[config.mk]
export PLATFORM = asap7
export DESIGN_NAME = sprite_compositor_flat
export DESIGN_NICKNAME = d
export VERILOG_FILES = /design/src/rtl/gfx_pkg.sv /design/src/rtl/sprite_compositor_if.sv /design/src/rtl/collision_frame_latch.sv /design/src/rtl/sprite_compositor.sv /design/src/flat_wrapper.sv
export SDC_FILE = /design/constraint.sdc
export NUM_CORES = 1
export LEC_CHECK = 0
export ABC_AREA = 1
export BUFFER_PORTS_ARGS = -buffer_cell BUFx2_ASAP7_75t_R
export CELL_PAD_IN_SITES_DETAIL_PLACEMENT = 1
export CELL_PAD_IN_SITES_GLOBAL_PLACEMENT = 1
export CORE_AREA = 1 1 9.5 7.2
export CORNER = BC
export DETAILED_ROUTE_END_ITERATION = 8
export DIE_AREA = 0 0 10.5 8.2
export PLACE_DENSITY_LB_ADDON = 0.1
export SETUP_SLACK_MARGIN = 2.0
export SKIP_CTS_REPAIR_TIMING = 1
export SYNTH_ARGS = -nofsm -noshare
export SYNTH_HDL_FRONTEND = slang
export SYNTH_SLANG_ARGS = --single-unit
[constraint.sdc]
# times in ps, capacitances in fF
create_clock -name clk -period 285 [get_ports clk]
set_input_delay 57 -clock clk [delete_from_list [all_inputs] [get_ports clk]]
set_output_delay 57 -clock clk [all_outputs]
set_load 0.5 [all_outputs]
[src/rtl/gfx_pkg.sv]
// Shared graphics types and constants for the sprite/VGA pipeline.
package gfx_pkg;

  // 8-bit RGB332 pixel colour.
  typedef logic [7:0] rgb332_t;

  // Colour code that bitmaps never present together with a drawing request.
  localparam rgb332_t TRANSPARENT_RGB = 8'hFF;

  // Largest number of sprite layers the compositor is built for.
  localparam int MAX_LAYERS = 8;

endpackage

[src/rtl/sprite_compositor_if.sv]
// Bitmap-to-compositor bus: layer requests/colours and background in, composited pixel and
// collision pulses out. The master is the producer side (bitmaps, background, game controller).
interface sprite_compositor_if import gfx_pkg::*; #(
  parameter int NUM_LAYERS = 4
) ();

  logic                    startOfFrame;
  logic [NUM_LAYERS-1:0]   layerDR;
  logic [NUM_LAYERS*8-1:0] layerRGB;
  rgb332_t                 bgRGB;
  rgb332_t                 RGBOut;
  logic                    anyDR;
  logic [NUM_LAYERS-1:0]   collisionPulse;
  logic                    collisionAny;

  modport master (
    output startOfFrame, layerDR, layerRGB, bgRGB,
    input  RGBOut, anyDR, collisionPulse, collisionAny
  );

  modport slave (
    input  startOfFrame, layerDR, layerRGB, bgRGB,
    output RGBOut, anyDR, collisionPulse, collisionAny
  );

endinterface

[src/rtl/collision_frame_latch.sv]
// Per-pair collision tracker: remembers whether the pair already overlapped this frame and
// emits a single registered pulse on the first overlap of each frame.
module collision_frame_latch (
  input  logic clk,
  input  logic resetN,
  input  logic start_of_frame,
  input  logic overlap,
  output logic pulse
);

  logic hit;
  logic hit_cleared;

  // The frame-start clear takes effect before the overlap is considered, so an overlap on the
  // first pixel of a frame counts as that frame's first hit.
  always_comb begin
    hit_cleared = hit & ~start_of_frame;
  end

  // Frame flag and one-shot pulse register.
  always_ff @(posedge clk or negedge resetN) begin
    if (!resetN) begin
      hit   <= 1'b0;
      pulse <= 1'b0;
    end else begin
      // NOTE: non-blocking assignments here so both registers sample the same pre-edge values.
      hit   <= hit_cleared | overlap;
      pulse <= overlap & ~hit_cleared;
    end
  end

endmodule

[src/rtl/sprite_compositor.sv]
// Sprite compositor: fixed-priority pixel mux over the sprite layers with a delayed background
// fallback, registered VGA pixel output, and per-frame collision pulses between layer 0 and
// every other layer.
module sprite_compositor import gfx_pkg::*; #(
  parameter int      NUM_LAYERS  = 4,
  parameter rgb332_t TRANSPARENT = TRANSPARENT_RGB,
  parameter int      BG_DELAY    = 1
) (
  input  logic               clk,
  input  logic               resetN,
  sprite_compositor_if.slave bus
);

  rgb332_t               bg_aligned;
  rgb332_t               win_rgb;
  logic                  win_dr;
  logic [NUM_LAYERS-1:0] pulse;

  // Background alignment: bgRGB is combinational from the pixel coordinates, whereas the layer
  // inputs arrive registered, so the background is delayed to match.
  if (BG_DELAY == 0) begin : g_bg_wire
    assign bg_aligned = bus.bgRGB;
  end else begin : g_bg_pipe
    rgb332_t bg_pipe [BG_DELAY];

    // Shift the background colour through BG_DELAY stages.
    always_ff @(posedge clk or negedge resetN) begin
      if (!resetN) begin
        // NOTE: this array is a handful of flops, not a RAM, so resetting it costs nothing special.
        for (int i = 0; i < BG_DELAY; i++) bg_pipe[i] <= '0;
      end else begin
        bg_pipe[0] <= bus.bgRGB;
        for (int i = 1; i < BG_DELAY; i++) bg_pipe[i] <= bg_pipe[i-1];
      end
    end

    assign bg_aligned = bg_pipe[BG_DELAY-1];
  end

  // Priority select: scanning from the top index down lets the lowest requesting layer win.
  always_comb begin
    // NOTE: defaults first so every path assigns both outputs and no latch is inferred.
    win_rgb = bg_aligned;
    win_dr  = 1'b0;
    for (int i = NUM_LAYERS - 1; i >= 0; i--) begin
      if (bus.layerDR[i]) begin
        win_rgb = bus.layerRGB[8*i +: 8];
        win_dr  = 1'b1;
      end
    end
  end

  // Registered pixel output toward the VGA stage.
  always_ff @(posedge clk or negedge resetN) begin
    if (!resetN) begin
      bus.RGBOut <= '0;
      bus.anyDR  <= 1'b0;
    end else begin
      bus.RGBOut <= win_rgb;
      bus.anyDR  <= win_dr;
    end
  end

  // One frame latch per (layer 0, layer i) pair; layer 0 never collides with itself.
  assign pulse[0] = 1'b0;

  for (genvar i = 1; i < NUM_LAYERS; i++) begin : g_pair
    collision_frame_latch u_latch (
      .clk            (clk),
      .resetN         (resetN),
      .start_of_frame (bus.startOfFrame),
      .overlap        (bus.layerDR[0] & bus.layerDR[i]),
      .pulse          (pulse[i])
    );
  end

  assign bus.collisionPulse = pulse;
  assign bus.collisionAny   = |pulse;

  // Elaboration sanity and upstream contract: layer count in range, and a requesting layer
  // never presents the transparent colour.
  a_layer_range : assert property (@(posedge clk)
    (NUM_LAYERS >= 2) && (NUM_LAYERS <= MAX_LAYERS));

  for (genvar i = 0; i < NUM_LAYERS; i++) begin : g_chk
    a_no_transparent : assert property (@(posedge clk) disable iff (!resetN)
      bus.layerDR[i] |-> (bus.layerRGB[8*i +: 8] != TRANSPARENT));
  end

endmodule

[src/flat_wrapper.sv]
// flat-port wrapper written by rule: the top's interface ports become plain ports
module sprite_compositor_flat import gfx_pkg::*;
#(
  parameter int      NUM_LAYERS  = 4,
  parameter rgb332_t TRANSPARENT = TRANSPARENT_RGB,
  parameter int      BG_DELAY    = 1
)
  (clk, resetN, bus_startOfFrame, bus_layerDR, bus_layerRGB, bus_bgRGB, bus_RGBOut, bus_anyDR, bus_collisionPulse, bus_collisionAny);
  sprite_compositor_if #(.NUM_LAYERS(NUM_LAYERS)) bus_i ();
  input  logic clk;
  input  logic resetN;
  input wire logic [$bits(bus_i.startOfFrame)-1:0] bus_startOfFrame;
  input wire logic [$bits(bus_i.layerDR)-1:0] bus_layerDR;
  input wire logic [$bits(bus_i.layerRGB)-1:0] bus_layerRGB;
  input wire logic [$bits(bus_i.bgRGB)-1:0] bus_bgRGB;
  output wire logic [$bits(bus_i.RGBOut)-1:0] bus_RGBOut;
  output wire logic [$bits(bus_i.anyDR)-1:0] bus_anyDR;
  output wire logic [$bits(bus_i.collisionPulse)-1:0] bus_collisionPulse;
  output wire logic [$bits(bus_i.collisionAny)-1:0] bus_collisionAny;
  assign bus_i.startOfFrame = bus_startOfFrame;
  assign bus_i.layerDR = bus_layerDR;
  assign bus_i.layerRGB = bus_layerRGB;
  assign bus_i.bgRGB = bus_bgRGB;
  assign bus_RGBOut = bus_i.RGBOut;
  assign bus_anyDR = bus_i.anyDR;
  assign bus_collisionPulse = bus_i.collisionPulse;
  assign bus_collisionAny = bus_i.collisionAny;
  sprite_compositor #(.NUM_LAYERS(NUM_LAYERS), .TRANSPARENT(TRANSPARENT), .BG_DELAY(BG_DELAY)) u_core (.clk(clk), .resetN(resetN), .bus(bus_i));
endmodule
==> run summary, run 1 <==
STATUS
---------------------------------------------------------------------------
Run status                                                        completed

DRT
---------------------------------------------------------------------------
First-pass detailed-route iteration total                                 2
Initial DRC Count                                                        15
Overall routed net length                                       398 microns
Vias/cell                                                              5.28
Length of routed wiring on M2                                   150 microns
DR DRC count                                                              0
WL per Instance                                                1.53 microns
Total via count after detailed routing                                1,374
Number of nets with antenna violations after routing                      0
Total M3 wirelength after detailed routing                      177 microns
Routed M4 length                                                 41 microns

LAYOUT
---------------------------------------------------------------------------
Commonest cells after routing, fill and taps aside             BUFx2 (63), NOR2x1 (32), INVx1 (24)
Net total in the final layout                                           264
Share of layout cells above drive strength 1                          35.2%
Most common cell after layout, fill and taps aside                    BUFx2
Area overhead of the layout relative to synthesis                     27.9%
Final non-filler cell total                                             260
Number of inserted diodes                                                 0

STA
---------------------------------------------------------------------------
Fin. Hold Viols                                                           0
RSZ-0062 raised after global routing                                  false
Clock tree skew after final layout                                  3.39 ps
Count of endpoints failing setup in the final report                      0
Final min period                                                     176 ps
Final period utilization                                              61.8%
Final Slew Violations                                                     0
FMAX                                                               5680 MHz
Slew at the pin with the worst max-slew slack                       80.9 ps
WHS                                                                 16.3 ps
Setup Total Neg Slack                                                  0 ps
Max-slew headroom at the worst pin                                    74.7%
Worst path setup slack after routing                                 109 ps

PLACED DESIGN
---------------------------------------------------------------------------
Total of buffers placed on input and output ports                        59
Setup WS pre-CTS                                                     107 ps
Dpl cells                                                               256
RePlAce Congestion                                                    0.489
Placed wire-length estimate after detailed placement            322 microns

PWR
---------------------------------------------------------------------------
Largest voltage drop on the vdd net                                 3400 uV
Leak Pwr                                                            10.7 nW
Total power divided by cell area                               9190 nW/um^2

FLOORPLANNING
---------------------------------------------------------------------------
Die outline width                                              10.5 microns
Top-level I/O count                                                      61
Die area                                                         86.1 sq um
Placeable core area                                              50.0 sq um
Initial core utilization                                              38.8%
Row Count                                                                22
Vertical die dimension                                         8.20 microns

CLOCKING
---------------------------------------------------------------------------
Insertion delay to the later sink of the worst-skew pair              36 ps
Buffer levels on the longest clock path                                   2
Clock Pin Slew Worst Setup and Hold Paths                             30 ps
Clk Tree Root Cell                                                    BUFx2
Clock tree from TritonCTS                                             built
Sink Count                                                               23
Clock buffers created by TritonCTS                                        3
Maximum level of the CTS H-tree                                           1

WORST SETUP PATH
---------------------------------------------------------------------------
Cell breakdown of the critical path                            INVx1 -> OR3x1 -> BUFx2
Worst Path Class, Setup                                        flop to primary output
Required @ worst endpoint                                            228 ps
Max incr delay on CP                                                  42 ps
Number of buffers and inverters on the critical path                      2
Largest delay share family, worst path                           flip-flops
Crit end category                                              primary output
Max FO, Critical Path                                                     2
Startpoint type of the worst setup path                                flop
Signal arrival time at the worst endpoint                            119 ps
Cell with the largest stage delay on the worst path             DFFASRHQNx1

SYNTH
---------------------------------------------------------------------------
Synth warnings                                                            1
Cell variety after synth                                                 19
Post-Syn Area per Cell                                          0.137 sq um
Sequential element share of the synthesized area                      44.9%
Mapped Area                                                      19.4 sq um
Post-synthesis cell count                                               142
Synthesis-stage register bit count                                       23

GLOBAL ROUTING
---------------------------------------------------------------------------
First-pass GRT wire length                                      655 microns
Overall overflow remaining after global route                             0
Overall fraction of global-route tracks in use                        6.07%
Maximum number of pins on one net before global-route repair             24
Vias in the first global route                                        1,463

HOLD PATH
---------------------------------------------------------------------------
Path class of the lowest-slack min-delay path                  primary input to flop

RUN
---------------------------------------------------------------------------
Max-cap violations                                                        0

==> logic make-up (layout without fill, tap and decap cells) <==
logic type	after synthesis	after routing	synth area share, %
AOI/OAI and AO/OA	30	30	18.2
buffers and inverters	36	88	13.1
DFF	23	23	44.9
other	2	24	0.450
and+or+nand+nor	51	51	23.3
==> final cells by class <==
type / count / area (sq um)
Timing Repair Buffer: 59 / 4.30
Tap cell: 44 / 1.28
Tie cell: 24 / 1.05
Inverter: 25 / 1.12
Clock buffer: 4 / 0.292
Fill cell: 384 / 25.2
Multi-Input combinational cell: 81 / 8.08
Sequential cell: 23 / 8.72
==> sequential cells by signal, indices dropped and copies added, names as in the netlist <==
signal                       flops
u_core.bus.anyDR                 1
u_core.g_pair.u_latch.hit        3
u_core.bus.RGBOut                8
u_core.g_pair.u_latch.pulse      3
u_core.bg_aligned                8
==> cell usage after synthesis <==
cell type | instances | area, sq um
INVx1 | 24 | 1.05
BUFx6f | 2 | 0.292
OR3x1 | 1 | 0.0875
OR4x1 | 1 | 0.102
NOR2x2 | 1 | 0.146
OAI21x1 | 8 | 0.933
DFFASRHQNx1 | 23 | 8.72
INVx3 | 1 | 0.0729
AO22x1 | 3 | 0.394
OA211x2 | 3 | 0.350
BUFx2 | 5 | 0.365
AOI21x1 | 16 | 1.87
TIELOx1 | 1 | 0.0437
BUFx12f | 2 | 0.525
TIEHIx1 | 1 | 0.0437
AND2x2 | 8 | 0.700
NAND2x1 | 8 | 0.700
BUFx4f | 2 | 0.233
NOR2x1 | 32 | 2.80
==> power by group <==
part | total, mW | internal [mW] | switching (mW)
Sequential | 0.108 | 0.105 | 0.00330
Combinational | 0.0643 | 0.0294 | 0.0349
Clock | 0.0559 | 0.0189 | 0.0370
Total | 0.228 | 0.153 | 0.0752
==> worst reg2reg max path, stage delays in order (launching register included) <==
cell	delay, ps
DFFASRHQNx1	46
NOR2x1	11
OAI21x1	9
AOI21x1	9
==> per-layer routing <==
metal	vias to the layer above	GRT usage (%)	part of all wire [%]
M3	92	11.4	44
M5	0	2.69	7.0
M6	0	0	0
M4	29	3.41	10
M7	-	0	0
M2	703	12.4	38
M1	550	-	-
==> path summary, 6_finish.rpt <==
kind	from	end	slack [ps]	cells past startpoint
worst max-delay path	u_core.g_pair[2].u_latch.pulse	bus_collisionAny	109	3
worst min-delay path	bus_bgRGB[2]	u_core.bg_aligned[2]	16	1
max in group asynchronous	resetN	u_core.bus.RGBOut[2]	239	1
min in group asynchronous	resetN	u_core.g_pair[2].u_latch.hit	26	1
worst min register to register	u_core.g_pair[1].u_latch.hit	u_core.g_pair[1].u_latch.hit	47	2
worst max register to register	u_core.bg_aligned[3]	u_core.bus.RGBOut[3]	197	3
==> through the flow <==
stage | util [%] | total power [mW] | cell area, sq um
after floorplan | - | 0.154 | 20.4
after global placement | 49.1 | 0.175 | 24.6
after detailed placement | 49.1 | 0.176 | 24.6
after CTS | 49.7 | 0.230 | 24.8
after global routing | 49.7 | 0.237 | 24.8
final | 49.7 | 0.228 | 24.8
No activity file was read; power rests on OpenSTA's default activity.
==> run 2, diff against run 1 <==
CORE_AREA = 1 1 10.2 7.7   (was 1 1 9.5 7.2)
DIE_AREA = 0 0 11.2 8.7   (was 0 0 10.5 8.2)
clock period = 144 ps   (was 285 ps; I/O delays follow)
==> run 2 against run 1 <==
- the flow now finishes with violations (setup timing)
- sequential cell count unchanged
- via count increased by 8.6%
- wire length increased by 12%
- power increased by 110%
- critical path depth unchanged
- largest power group unchanged
- clock skew decreased by 0.54 ps
- register-to-register slack got worse by 140 ps
- non-clock buffer count increased by 22
- worst setup slack got worse by 110 ps
- clock power increased by 100%
- count of clock-buffer cells in the layout unchanged
- largest cell class unchanged
- hold slack got worse by 14 ps
==> run summary, run 2 (synthesis gave the netlist of run 1 again) <==
STATUS
---------------------------------------------------------------------------
Run status                                                     finished with violations
Failing checks                                                 setup timing

RUN
---------------------------------------------------------------------------
Max-cap violations                                                        0

PLACED DESIGN
---------------------------------------------------------------------------
Placed wire-length estimate after detailed placement            347 microns
Area after detailed placement                                    24.9 sq um
RePlAce Congestion                                                    0.514
Setup WS pre-CTS                                                    15.0 ps
Total of buffers placed on input and output ports                        59

PWR
---------------------------------------------------------------------------
Tot Pwr                                                            0.469 mW
Total power divided by cell area                               17,600 nW/um^2
Largest voltage drop on the vdd net                                 4620 uV
Leak Pwr                                                            11.8 nW

FLOORPLANNING
---------------------------------------------------------------------------
Initial core utilization                                              32.8%
Top-level I/O count                                                      61
Placeable core area                                              59.1 sq um
Die area                                                         97.4 sq um
Vertical die dimension                                         8.70 microns
Die outline width                                              11.2 microns
Row Count                                                                24

CLOCKING
---------------------------------------------------------------------------
Insertion delay to the later sink of the worst-skew pair              36 ps
Buffer levels on the longest clock path                                   2
Clk Tree Root Cell                                                    BUFx2
Clock tree from TritonCTS                                             built
Clock buffers created by TritonCTS                                        3
Clock Pin Slew Worst Setup and Hold Paths                             30 ps
Sink Count                                                               23
Maximum level of the CTS H-tree                                           1

STA
---------------------------------------------------------------------------
FMAX                                                               6720 MHz
Slew at the pin with the worst max-slew slack                       78.4 ps
RSZ-0062 raised after global routing                                   true
Worst path setup slack after routing                               -4.91 ps
Count of endpoints failing setup in the final report                      1
Clock tree skew after final layout                                  2.85 ps
Final min period                                                     149 ps
Final period utilization                                               103%
Max-slew headroom at the worst pin                                    75.5%
Fin. Hold Viols                                                           0
WHS                                                                 1.87 ps
Final Slew Violations                                                     0

GLOBAL ROUTING
---------------------------------------------------------------------------
Overall fraction of global-route tracks in use                        5.72%
First-pass GRT wire length                                      684 microns
Vias in the first global route                                        1,502
Maximum number of pins on one net before global-route repair             24
Overall overflow remaining after global route                             0

LAYOUT
---------------------------------------------------------------------------
Fin util                                                              45.1%
Area overhead of the layout relative to synthesis                     37.3%
Net total in the final layout                                           286
Number of inserted diodes                                                 0
Share of layout cells above drive strength 1                          41.2%
Final design area excluding fillers                              26.7 sq um
Commonest cells after routing, fill and taps aside             BUFx2 (82), NOR2x1 (32), INVx1 (24)
Most common cell after layout, fill and taps aside                    BUFx2

HOLD PATH
---------------------------------------------------------------------------
Startpoint of the lowest-slack hold path                       bus_layerRGB[0]
Hold depth                                                                3
Worst min-delay path endpoint                                  u_core.bus.RGBOut[0]
Path class of the lowest-slack min-delay path                  primary input to flop

WORST SETUP PATH
---------------------------------------------------------------------------
R2r worst-path depth                                                      3
Required @ worst endpoint                                            115 ps
Worst Path Class, Setup                                        flop to primary output
Startpoint type of the worst setup path                                flop
Startpoint of the worst-slack reg-to-reg timing path           u_core.bg_aligned[6]
Worst reg-to-reg setup slack                                          58 ps
Endpoint of the worst register-to-register path                u_core.bus.RGBOut[6]
Crit end category                                              primary output
Signal arrival time at the worst endpoint                            120 ps
Max FO, Critical Path                                                     2

DRT
---------------------------------------------------------------------------
Number of nets with antenna violations after routing                      0
Vias/cell                                                              5.22
DR DRC count                                                              0
Initial DRC Count                                                        36
Overall routed net length                                       447 microns
WL per Instance                                                1.56 microns
First-pass detailed-route iteration total                                 2
Total via count after detailed routing                                1,492

## run 2: metrics by stage
step                std cells  TNS [ps]
floorplan                 164         0
global placement          262         0
detailed placement        262         0
CTS                       266     -9.01
global route              286     -11.2
finish                    286     -4.91
## run 2: worst max-delay path by stage
stage,from,endpoint,depth (start not counted)
after global routing,u_core.g_pair[2].u_latch.pulse,bus_collisionAny,3
final,u_core.g_pair[1].u_latch.pulse,bus_collisionAny,3
after global placement,bus_layerDR[0],u_core.bus.RGBOut[4],4
after CTS,u_core.g_pair[2].u_latch.pulse,bus_collisionAny,3
after floorplan,bus_layerDR[0],u_core.bus.RGBOut[0],5
after detailed placement,bus_layerDR[0],u_core.bus.RGBOut[5],4
## run 2: report_power, final
part           switching [mW]  total [mW]  internal, mW
combinational          0.0728       0.142        0.0694
sequential            0.00646       0.214         0.208
clock                  0.0754       0.113        0.0374
## run 2: cell type report
class,instances,area [sq um]
Tap cell,48,1.40
Sequential cell,23,8.72
Fill cell,434,32.5
Timing Repair Buffer,81,6.01
Inverter,25,1.12
Multi-Input combinational cell,81,8.08
Tie cell,24,1.05
Clock buffer,4,0.292
## run 2: layer usage
metal  vias to the layer above  wire length, microns  track usage [%]
M7                           -                     0                0
M6                           0                     0                0
M5                           0                    33             2.98
M4                          40                    37             2.93
M3                          81                   213             11.2
M2                         777                   162             11.0
M1                         594                     -                -
## run 2: critical path, stage by stage, from the launching register on
cell and delay (ps):
DFFASRHQNx1 43, INVx1 8, OR3x1 20, BUFx3 12
==> run 3, diff against run 2 <==
BUFFER_PORTS_ARGS = -buffer_cell BUFx3_ASAP7_75t_R   (was -buffer_cell BUFx2_ASAP7_75t_R)
==> run 3 against run 2 <==
- the flow still finishes with violations (setup timing)
- maximum frequency fell by 0.88%
- critical path depth did not move
- die area did not move
- sequential cell count did not move
- power rose by 2.4%
- critical endpoint unchanged
- combinational power rose by 9.9%
==> run summary, run 3 (synthesis gave the netlist of run 1 again) <==
LAYOUT
---------------------------------------------------------------------------
Area overhead of the layout relative to synthesis                     41.7%
Number of inserted diodes                                                 0
Share of layout cells above drive strength 1                          41.4%
FF+latch area                                                    8.72 sq um
Final non-filler cell total                                             287
Filler cells                                                            448
Net total in the final layout                                           287
Commonest cells after routing, fill and taps aside             BUFx3 (60), NOR2x1 (32), BUFx2 (26)
Multi-input gate area in the final layout                        8.08 sq um
Most common cell after layout, fill and taps aside                    BUFx3

FLOORPLANNING
---------------------------------------------------------------------------
Row Count                                                                24
Top-level I/O count                                                      61
Initial core utilization                                              32.8%
Die area                                                         97.4 sq um
Placeable core area                                              59.1 sq um
Vertical die dimension                                         8.70 microns
Die outline width                                              11.2 microns

WORST SETUP PATH
---------------------------------------------------------------------------
Worst reg-to-reg setup slack                                          58 ps
Max incr delay on CP                                                  44 ps
Crit end category                                              primary output
Signal arrival time at the worst endpoint                            121 ps
Number of buffers and inverters on the critical path                      2
Largest delay share family, worst path                           flip-flops
Endpoint of the worst register-to-register path                u_core.bus.RGBOut[0]
Max FO, Critical Path                                                     2
Required @ worst endpoint                                            115 ps
R2r worst-path depth                                                      3
Cell breakdown of the critical path                            INVx1 -> OR3x1 -> BUFx3
Startpoint type of the worst setup path                                flop
Worst Path Class, Setup                                        flop to primary output
Startpoint of the worst-slack reg-to-reg timing path           u_core.bg_aligned[0]
Cell with the largest stage delay on the worst path             DFFASRHQNx1

CLOCKING
---------------------------------------------------------------------------
Clock Pin Slew Worst Setup and Hold Paths                             28 ps
Clock buffers created by TritonCTS                                        3
Clk Tree Root Cell                                                    BUFx2
Clock tree from TritonCTS                                             built
Insertion delay to the later sink of the worst-skew pair              36 ps
Maximum level of the CTS H-tree                                           1
Buffer levels on the longest clock path                                   2
Sink Count                                                               23

PLACED DESIGN
---------------------------------------------------------------------------
RePlAce Congestion                                                    0.522
Total of buffers placed on input and output ports                        59
Dpl cells                                                               261
Setup WS pre-CTS                                                    12.1 ps
Placed wire-length estimate after detailed placement            348 microns

HOLD PATH
---------------------------------------------------------------------------
Path class of the lowest-slack min-delay path                  primary input to flop
Startpoint of the lowest-slack hold path                       bus_layerRGB[4]
Worst min-delay path endpoint                                  u_core.bus.RGBOut[4]
Hold depth                                                                3

RUN
---------------------------------------------------------------------------
Max-cap violations                                                        0

DRT
---------------------------------------------------------------------------
Vias/cell                                                              5.10
First-pass detailed-route iteration total                                 2
DR DRC count                                                              0
Total via count after detailed routing                                1,465
Number of nets with antenna violations after routing                      0
Overall routed net length                                       440 microns
Initial DRC Count                                                        18
WL per Instance                                                1.53 microns

STA
---------------------------------------------------------------------------
Final period utilization                                               104%
Slew at the pin with the worst max-slew slack                       54.8 ps
WHS                                                                 1.45 ps
Setup Total Neg Slack                                              -6.23 ps
Final min period                                                     150 ps
FMAX                                                               6660 MHz
Max-slew headroom at the worst pin                                    82.9%
Clock tree skew after final layout                                  2.32 ps
Count of endpoints failing setup in the final report                      1
Fin. Hold Viols                                                           0
Worst path setup slack after routing                               -6.23 ps
Final Slew Violations                                                     0
RSZ-0062 raised after global routing                                   true

STATUS
---------------------------------------------------------------------------
Failing checks                                                 setup timing
Run status                                                     finished with violations

PWR
---------------------------------------------------------------------------
Largest voltage drop on the vdd net                                 4010 uV
Total power divided by cell area                               17,500 nW/um^2
Leak Pwr                                                            13.1 nW

GLOBAL ROUTING
---------------------------------------------------------------------------
First-pass GRT wire length                                      690 microns
Vias in the first global route                                        1,479
Busiest metal layer after global routing                                 M2
Overall overflow remaining after global route                             0
Maximum number of pins on one net before global-route repair             24
Overall fraction of global-route tracks in use                        5.72%
M4 Usage GRT                                                          2.93%
M2 track utilization from global routing                              11.9%
M3 capacity usage during global routing                               10.5%

-- run 3: cell types whose count changed in the layout (fill, tap and decap cells not counted) --
cell    previous run  this run
BUFx3              2        60
BUFx6f             1         0
BUFx2             82        26
-- run 3: per-stage QoR --
step	utilization [%]	cell area (sq um)	total power [mW]
after global placement	43.3	25.6	0.363
after global routing	46.5	27.5	0.500
after floorplan	-	20.4	0.305
after CTS	43.8	25.9	0.474
after detailed placement	43.3	25.6	0.364
final	46.5	27.5	0.480
-- run 3: how the worst max path moves through the flow --
| stage | from | endpoint | slack, ps | cells after the start |
|---|---|---|---|---|
| global placement | bus_layerDR[1] | u_core.bus.RGBOut[3] | 14 | 4 |
| global route | u_core.g_pair[3].u_latch.pulse | bus_collisionAny | -11 | 3 |
| detailed placement | bus_layerDR[1] | u_core.bus.RGBOut[7] | 12 | 4 |
| floorplan | bus_layerDR[0] | u_core.bus.RGBOut[0] | 40 | 5 |
| CTS | u_core.g_pair[2].u_latch.pulse | bus_collisionAny | -8 | 3 |
| finish | u_core.g_pair[3].u_latch.pulse | bus_collisionAny | -6 | 3 |
-- run 3: layer usage --
metal | wire (microns) | vias to the layer above
M1 | - | 596
M2 | 160 | 735
M3 | 198 | 91
M4 | 47 | 43
M5 | 34 | 0
M6 | 0 | 0
M7 | 0 | -
-- run 3: tightest hold or removal path, stage by stage --
cell and delay (ps):
BUFx3 10, NOR2x1 7, AOI21x1 6
-- run 3: cell type report --
class,instances,share of cell area [%]
clock buffer,4,1.06
inverter,25,4.08
multi-input combinational,81,29.4
sequential,23,31.7
tap,48,5.09
tie,24,3.82
timing repair buffer,82,24.9
-- run 3: power by group --
| part | internal, mW | leakage (nW) | total (mW) | switching [mW] |
|---|---|---|---|---|
| sequential | 0.208 | 2.72 | 0.214 | 0.00663 |
| combinational | 0.0825 | 10.2 | 0.156 | 0.0734 |
| clock | 0.0373 | 0.174 | 0.110 | 0.0727 |
